[config.mk]
export PLATFORM = ihp-sg13g2
export DESIGN_NAME = row_normalizer
export DESIGN_NICKNAME = d
export VERILOG_FILES = /design/src/rtl/linalg_pkg.sv /design/src/rtl/row_normalizer_division.sv /design/src/rtl/row_normalizer.sv
export SDC_FILE = /design/constraint.sdc
export NUM_CORES = 2
export LEC_CHECK = 0
export BUFFER_PORTS_ARGS = -buffer_cell sg13g2_buf_2
export CORE_MARGIN = 20
export CORE_UTILIZATION = 40
export DETAILED_ROUTE_END_ITERATION = 16
export PLACE_DENSITY = 0.63
export SYNTH_ARGS = -nofsm -noshare
export SYNTH_HDL_FRONTEND = slang
export SYNTH_HIERARCHICAL = 1
export SYNTH_SLANG_ARGS = --single-unit
[constraint.sdc]
create_clock -name clk -period 47.1 [get_ports clk]
set_input_delay 9.42 -clock clk [delete_from_list [all_inputs] [get_ports clk]]
set_output_delay 9.42 -clock clk [all_outputs]
set_load 0.02 [all_outputs]
[src/rtl/linalg_pkg.sv]
// Shared linear-algebra definitions: word width, divide-by-zero quotient and
// the row normaliser state encoding.
package linalg_pkg;

  localparam int unsigned WORD_W        = 32;
  localparam logic [31:0] DIV_BY_ZERO_Q = 32'hFFFF_FFFF;

  typedef enum logic [1:0] {
    IDLE,
    LOAD,
    DIV,
    DRAIN
  } rn_state_t;

endpackage

[src/rtl/row_normalizer_division.sv]
// Combinational unsigned divider: Res = A/B rounded to nearest, ties away
// from zero. B == 0 yields all ones.
module division
  import linalg_pkg::*;
(
  input  logic [WORD_W-1:0] A,
  input  logic [WORD_W-1:0] B,
  output logic [WORD_W-1:0] Res
);

  logic [WORD_W-1:0] quo;
  logic [WORD_W-1:0] rem;
  logic [WORD_W:0]   rem2;

  always_comb begin
    quo  = '0;
    rem  = '0;
    rem2 = '0;
    Res  = '1;
    if (B != '0) begin
      quo  = A / B;
      rem  = A % B;
      rem2 = {rem, 1'b0};
      // Round up when the remainder is at least half the divisor.
      Res  = (rem2 >= {1'b0, B}) ? quo + WORD_W'(1) : quo;
    end
  end

endmodule

[src/rtl/row_normalizer.sv]
// Captures a row of N words plus a pivot, divides each word by the pivot one
// per cycle, then streams the quotients out over a valid/ready handshake.
module row_normalizer
  import linalg_pkg::*;
#(
  parameter int unsigned N = 4,
  parameter int unsigned W = 32
) (
  input  logic         clk,
  input  logic         rst,
  input  logic         start,
  input  logic [W-1:0] pivot,
  input  logic         in_valid,
  output logic         in_ready,
  input  logic [W-1:0] in_data,
  output logic         out_valid,
  input  logic         out_ready,
  output logic [W-1:0] out_data,
  output logic         out_last,
  output logic         busy,
  output logic         div_zero
);

  localparam int unsigned     IW       = $clog2(N);
  localparam logic [IW-1:0]   LAST_IDX = IW'(N - 1);

  rn_state_t     state;
  logic [IW-1:0] idx;
  logic [IW-1:0] nxt_idx;
  logic [W-1:0]  pivot_q;
  logic [W-1:0]  row_buf [N];
  logic [W-1:0]  quo_buf [N];
  logic [W-1:0]  div_res;

  division u_division (
    .A   (row_buf[idx]),
    .B   (pivot_q),
    .Res (div_res)
  );

  always_comb begin
    nxt_idx = idx + 1'b1;
  end

  always_ff @(posedge clk) begin
    if (rst) begin
      state     <= IDLE;
      idx       <= '0;
      pivot_q   <= '0;
      in_ready  <= 1'b0;
      out_valid <= 1'b0;
      out_last  <= 1'b0;
      out_data  <= '0;
      busy      <= 1'b0;
      div_zero  <= 1'b0;
    end else begin
      case (state)
        IDLE: begin
          if (start) begin
            state    <= LOAD;
            pivot_q  <= pivot;
            div_zero <= (pivot == '0);
            idx      <= '0;
            in_ready <= 1'b1;
            busy     <= 1'b1;
          end
        end
        LOAD: begin
          if (in_valid && in_ready) begin
            if (idx == LAST_IDX) begin
              state    <= DIV;
              idx      <= '0;
              in_ready <= 1'b0;
            end else begin
              idx <= nxt_idx;
            end
          end
        end
        DIV: begin
          if (idx == LAST_IDX) begin
            // quo_buf[0] was written N-1 cycles ago, so it is safe to present now.
            state     <= DRAIN;
            idx       <= '0;
            out_valid <= 1'b1;
            out_data  <= quo_buf[0];
            out_last  <= 1'b0;
          end else begin
            idx <= nxt_idx;
          end
        end
        DRAIN: begin
          if (out_ready) begin
            if (idx == LAST_IDX) begin
              state     <= IDLE;
              idx       <= '0;
              out_valid <= 1'b0;
              out_last  <= 1'b0;
              busy      <= 1'b0;
            end else begin
              idx      <= nxt_idx;
              out_data <= quo_buf[nxt_idx];
              out_last <= (nxt_idx == LAST_IDX);
            end
          end
        end
        default: begin
          state <= IDLE;
        end
      endcase
    end
  end

  // Data buffers carry no reset; their contents are only read after being written.
  always_ff @(posedge clk) begin
    if (state == LOAD && in_valid && in_ready) begin
      row_buf[idx] <= in_data;
    end
    if (state == DIV) begin
      quo_buf[idx] <= div_zero ? DIV_BY_ZERO_Q : div_res;
    end
  end

endmodule
---- Yosys cells after proc, flatten, opt, wreduce, memory -nomap -nowiden ----
Memory sizes are Yosys's and may differ from the RTL's. A register that Yosys moved wholly into a read port is not among the register bits.
Cells that the tools add are included.
storage, ports and cells
  register bits after elaboration ......... 73
  bits in writable memories ............... 256
  input port bits ......................... 69
  memories kept ........................... 2
operators by class
  add/sub/neg operators ................... 2
  divide/modulo/power cells ............... 2
  magnitude comparators ................... 1
  equality and inequality tests ........... 12
  mux-type cells .......................... 36
  reduce and logical (&&, ||, !) cells .... 17
memory list
  name     words  width  rd ports  clocked after memory_dff  wr ports  line                  text
  quo_buf  4      32     2         0                         1         row_normalizer.sv:32  logic [W-1:0] quo_buf [N];
  row_buf  4      32     1         1                         1         row_normalizer.sv:31  logic [W-1:0] row_buf [N];
operators with widths
  operator               count
  $mux 32                6
  $pmux 32 s2            1
  $ge 33x32->1           1
  $add 32x1->32 const B  1
  $div 32x32->32         1
  $logic_not 32->1       1
  $mod 32x32->32         1
  $reduce_bool 32->1     1
  $mux 2                 12
  $pmux 2 s4             2
  $reduce_and 4->1       4
  $ne 2x2->1 const B     7
  $mux 1                 11
  $eq 2x2->1 const B     4
  $pmux 1 s2             4
  $reduce_and 3->1       2
  $reduce_and 6->1       1
  $reduce_bool 2->1      3
  $logic_and 1x1->1      3
  $add 2x1->2 const B    1
  $eq 2x1->1 const B     1
  $logic_not 2->1        1
  $reduce_and 2->1       1

---- Logic depth before layout (Yosys ltp) ----
  word-level depth ........................ 6
  depth in mapped cells ................... 426
  mapped depth without buffers ............ 272

---- Modules after synthesis ----
Netlist, hierarchy kept.
by module, submodules not included
  module          times used  cells an instance  area an instance (sq um)  sequential area each (sq um)
  division        1           9327               109076.0                  0.0
  row_normalizer  1           1303               27273.1                   16215.3

---- Worst setup path after synthesis ----
OpenSTA, ideal clock, no wires.
  path kind ............................... register -> register
  start ................................... register (tool-made name)
  end ..................................... memory quo_buf[1][30]
  library setup time ...................... 0.128 ns
  arrival time ............................ 41.880 ns
  data required time ...................... 46.972 ns
  path slack .............................. 5.092 ns
  stages on the path, launching flop included .. 396
  cells stage by stage .................... dfrbpq_1 -> buf_1 -> buf_2 -> mux4_1 -> buf_8 -> and2_1 -> a22oi_1 -> nand4_1 -> buf_4 -> or4_1 -> buf_2 -> and4_1 -> a22oi_1 -> buf_4 -> mux2_2 -> buf_4 -> a221oi_1 -> buf_2 -> [360 not listed] -> a21oi_2 -> buf_16 -> nor2_2 -> xnor2_1 -> xnor2_1 -> nand3_1 -> nor4_2 -> nor2b_1 -> a221oi_1 -> o21ai_1 -> buf_8 -> and4_2 -> buf_8 -> buf_16 -> and3_1 -> o21ai_1 -> nor2_1 -> a21oi_1
RTL lines
  element    line
  to (decl)  row_normalizer.sv:32

---- Worst setup path after layout ----
  start ................................... register pivot_q[15]
  end ..................................... memory quo_buf[3][7]
between the ends
  cells in the longest elaborated chain, start to end .. 5
  elaborated cells between the ends (all ways) .. 8
ends and longest elaborated chain
  element                                           line                                                          text
  from (decl)                                       row_normalizer.sv:30                                          logic [W-1:0] pivot_q;
  from (signal assigned)                            row_normalizer.sv:61                                          pivot_q <= pivot;
  $div 32x32->32 or $mod 32x32->32 (tied branches)  row_normalizer_division.sv:21, row_normalizer_division.sv:22
  $add 32x1->32 or $ge 33x32->1 (tied branches)     row_normalizer_division.sv:25                                 Res = (rem2 >= {1'b0, B}) ? quo + WORD_W'(1) : quo;
  $mux 32                                           row_normalizer_division.sv:25
  $mux 32 (*)                                       row_normalizer_division.sv:20                                 if (B != '0) begin
  net div_res[7]                                    row_normalizer.sv:33                                          logic [W-1:0] div_res;
  $mux 32 (*)                                       row_normalizer.sv:119                                         quo_buf[idx] <= div_zero ? DIV_BY_ZERO_Q : div_res;
Mark *: on every way through the listed nets, which the timed path passes. The rest lies on a longest branch.

==> flow_metrics.env <==
export IMPL_outcome="completed"
export IMPL_ys_flop_type="dfrbpq_1"
export IMPL_fin_area_um2=131000
export IMPL_syn_area_um2=136000
export IMPL_cts_hold_buffers=0
export IMPL_routabilityCongestion=0.579
export IMPL_gr_usage_all_layers_pct=10.8
export IMPL_cp_slowest_stage_delay_ns=0.46
export IMPL_drc_errors=0
export IMPL_drtIter0Drc=6766
export IMPL_io_pins=106
export IMPL_hold_viol=0
export IMPL_cts_root_buf="buf_16"
export IMPL_wl_mm=357
export IMPL_cts_sinks=331
export IMPL_grt_pass1_vias=71100
export IMPL_yosysTopAreaCell="dfrbpq_1"
export IMPL_finalMaxSlewViolations=0
export IMPL_metal3_wirelength_mm=156
export IMPL_start_util_pct=40.4
export IMPL_cts_path_max_buffers=3
export IMPL_rsz0062_at_grt="yes"
export IMPL_post_dp_cell_area_um2=118000
export IMPL_cp_slowest_cell="xnor2_1"
export IMPL_metal4_length_mm=40.1
export IMPL_finalNetCount=11700
export IMPL_taps=0
export IMPL_whs_ns=0.283
export IMPL_num_antenna_cells=0
export IMPL_syn_avg_cell_area_um2=12.8
export IMPL_synth_seq_cells=331
export IMPL_cts_tree="done"
export IMPL_drive_above_1_share_pct=10.8
export IMPL_wl_metal2_mm=159
export IMPL_grt_pass1_wl_mm=508
export IMPL_viasPerCell=6.94
export IMPL_final_common_cell="buf_1"
export IMPL_clk_pin_slew_ns=0.02
export IMPL_maxClockFrequency_mhz=21.5
export IMPL_crit_required_ns=47.28
export IMPL_coreArea_um2=338000
export IMPL_antenna_found_initial=4
export IMPL_setup_viol=0
export IMPL_critPathMaxFanout=8
export IMPL_yosysWarnings=4
export IMPL_period_share_pct=98.6
export IMPL_synthTopCellsByArea="dfrbpq_1 12%, buf_8 9.4%, xnor2_1 9.3%"
export IMPL_drt_pass1_iter_count=6
export IMPL_htreeDepth=3
export IMPL_tightest_slew_ns=0.935
export IMPL_place_hpwl_mm=289
export IMPL_fin_ws_ns=0.654
export IMPL_syn_inst=10600
export IMPL_fin_skew_ns=0.0277
export IMPL_final_cell_mix="1,832 x buf_1, 1,149 x o21ai_1, 997 x nand2_1"
export IMPL_end_kind="flip-flop"
export IMPL_io_buffers=105
export IMPL_die_area_um2=389000
export IMPL_fin_crit_ns=46.45
export IMPL_fillers=22300
export IMPL_numCtsBuffers=51
export IMPL_vias=81100
export IMPL_place_ws_ns=-2.63
export IMPL_relSlewSlack_pct=62.7
export IMPL_num_rows=153
export IMPL_cp_arrival_ns=46.63
export IMPL_crit_top_cell="buf_1"
export IMPL_yosysUniqueCellTypes=51
export IMPL_die_h_um=624
export IMPL_drv_fanout=0
export IMPL_hp_class="flip-flop to flip-flop"
export IMPL_synth_top_cell_area_share_pct=11.9
export IMPL_max_cap_viol_count=0
export IMPL_area_growth_pct=-4.20
export IMPL_die_w_um=624
export IMPL_start_kind="flip-flop"
export IMPL_wl_per_cell_um=30.5
export IMPL_clk_latency_ns=0.31
export IMPL_ant_nets=0
export IMPL_ys_seq_area_share_pct=11.9
export IMPL_path_class="flip-flop to flip-flop"
export IMPL_grt_max_degree=9
export IMPL_gr_total_overflow=0
what timing repair did:
action | in CTS | in global routing
endpoints found under the setup margin | 128 | 128
pin swaps | 69 | 693
setup buffers | 109 | 915
gates resized for setup | 19 | 444
area by class of cell:
class	instances	area, um2	area share (%)
clock inverter	2	10.9	0.00833
multi-input combinational	8375	89400	68.4
clock buffer	58	2610	2.00
inverter	347	2080	1.60
tie	331	2400	1.84
sequential	331	16200	12.4
timing repair buffer	2240	17900	13.7
synthesized netlist by cell type (all sizes together) (82+ instances only):
| cell | instances |
|---|---|
| a21oi | 994 |
| nor2b | 82 |
| o21ai | 1149 |
| a221oi | 291 |
| mux2 | 251 |
| nand2 | 1065 |
| nand4 | 108 |
| or2 | 163 |
| dfrbpq | 331 |
| nand2b | 234 |
| a21o | 351 |
| and3 | 140 |
| and2 | 254 |
| or3 | 109 |
| nor3 | 293 |
| xor2 | 109 |
| inv | 347 |
| nor2 | 1028 |
| buf | 1574 |
| a22oi | 226 |
| xnor2 | 871 |
| nor4 | 116 |
| nand3 | 357 |
metrics by stage:
stage	TNS (ns)	instances	util, %
6_report	0	11700	38.7
3_3_place_gp	-77.66	10600	35.0
3_5_place_dp	-264.14	10600	35.0
2_1_floorplan	0	11000	-
5_1_grt	-194.90	11700	38.7
4_1_cts	0	10800	36.1
logic make-up (layout without fill, tap and decap cells):
kind of cell	count (synthesis)	after routing	share of synthesized area, %
compound gates	3011	3011	22.9
other cells	1	331	0.00532
simple gates	4100	4100	27.1
xor+xnor	980	980	10.4
flops	331	331	11.9
buf+inv	1923	2647	23.4
mux	284	284	4.28
final timing paths:
check | start | slack [ns] | cells after the start | endpoint
worst max-delay path | pivot_q[15]$_SDFFE_PP0P_ | 0.65 | 366 | quo_buf[3][7]$_DFFE_PP_
worst min-delay path | quo_buf[0][29]$_DFFE_PP_ | 0.28 | 2 | quo_buf[0][29]$_DFFE_PP_
worst max register to register | pivot_q[15]$_SDFFE_PP0P_ | 0.65 | 366 | quo_buf[3][7]$_DFFE_PP_
worst min register to register | quo_buf[0][29]$_DFFE_PP_ | 0.28 | 2 | quo_buf[0][29]$_DFFE_PP_
worst max-delay path, delay by kind of cell (launching register included):
kind,cells,cell delay (ns)
XOR/XNOR,21,3.57
AO/OA/AOI/OAI,125,17.04
buffers and inverters,133,12.56
AND/OR/NAND/NOR,83,12.09
flip-flops,1,0.25
multiplexers,4,0.65
routing by layer:
metal	vias up	share of wire, %	track usage, %
Metal5	-	0.40	0.0587
Metal4	139	11	1.51
Metal3	4928	44	17.6
Metal2	37900	45	24.9
Metal1	38100	-	-
registers in the layout (all words and copies together), names as in the netlist, 2 cells and up, named ones only:
signal    flops
out_data     32
quo_buf     128
pivot_q      32
row_buf     128
idx           2
state         2
Power is not shown: default switching activity piles up to over one toggle a cycle in this logic, so the estimate is an artifact.
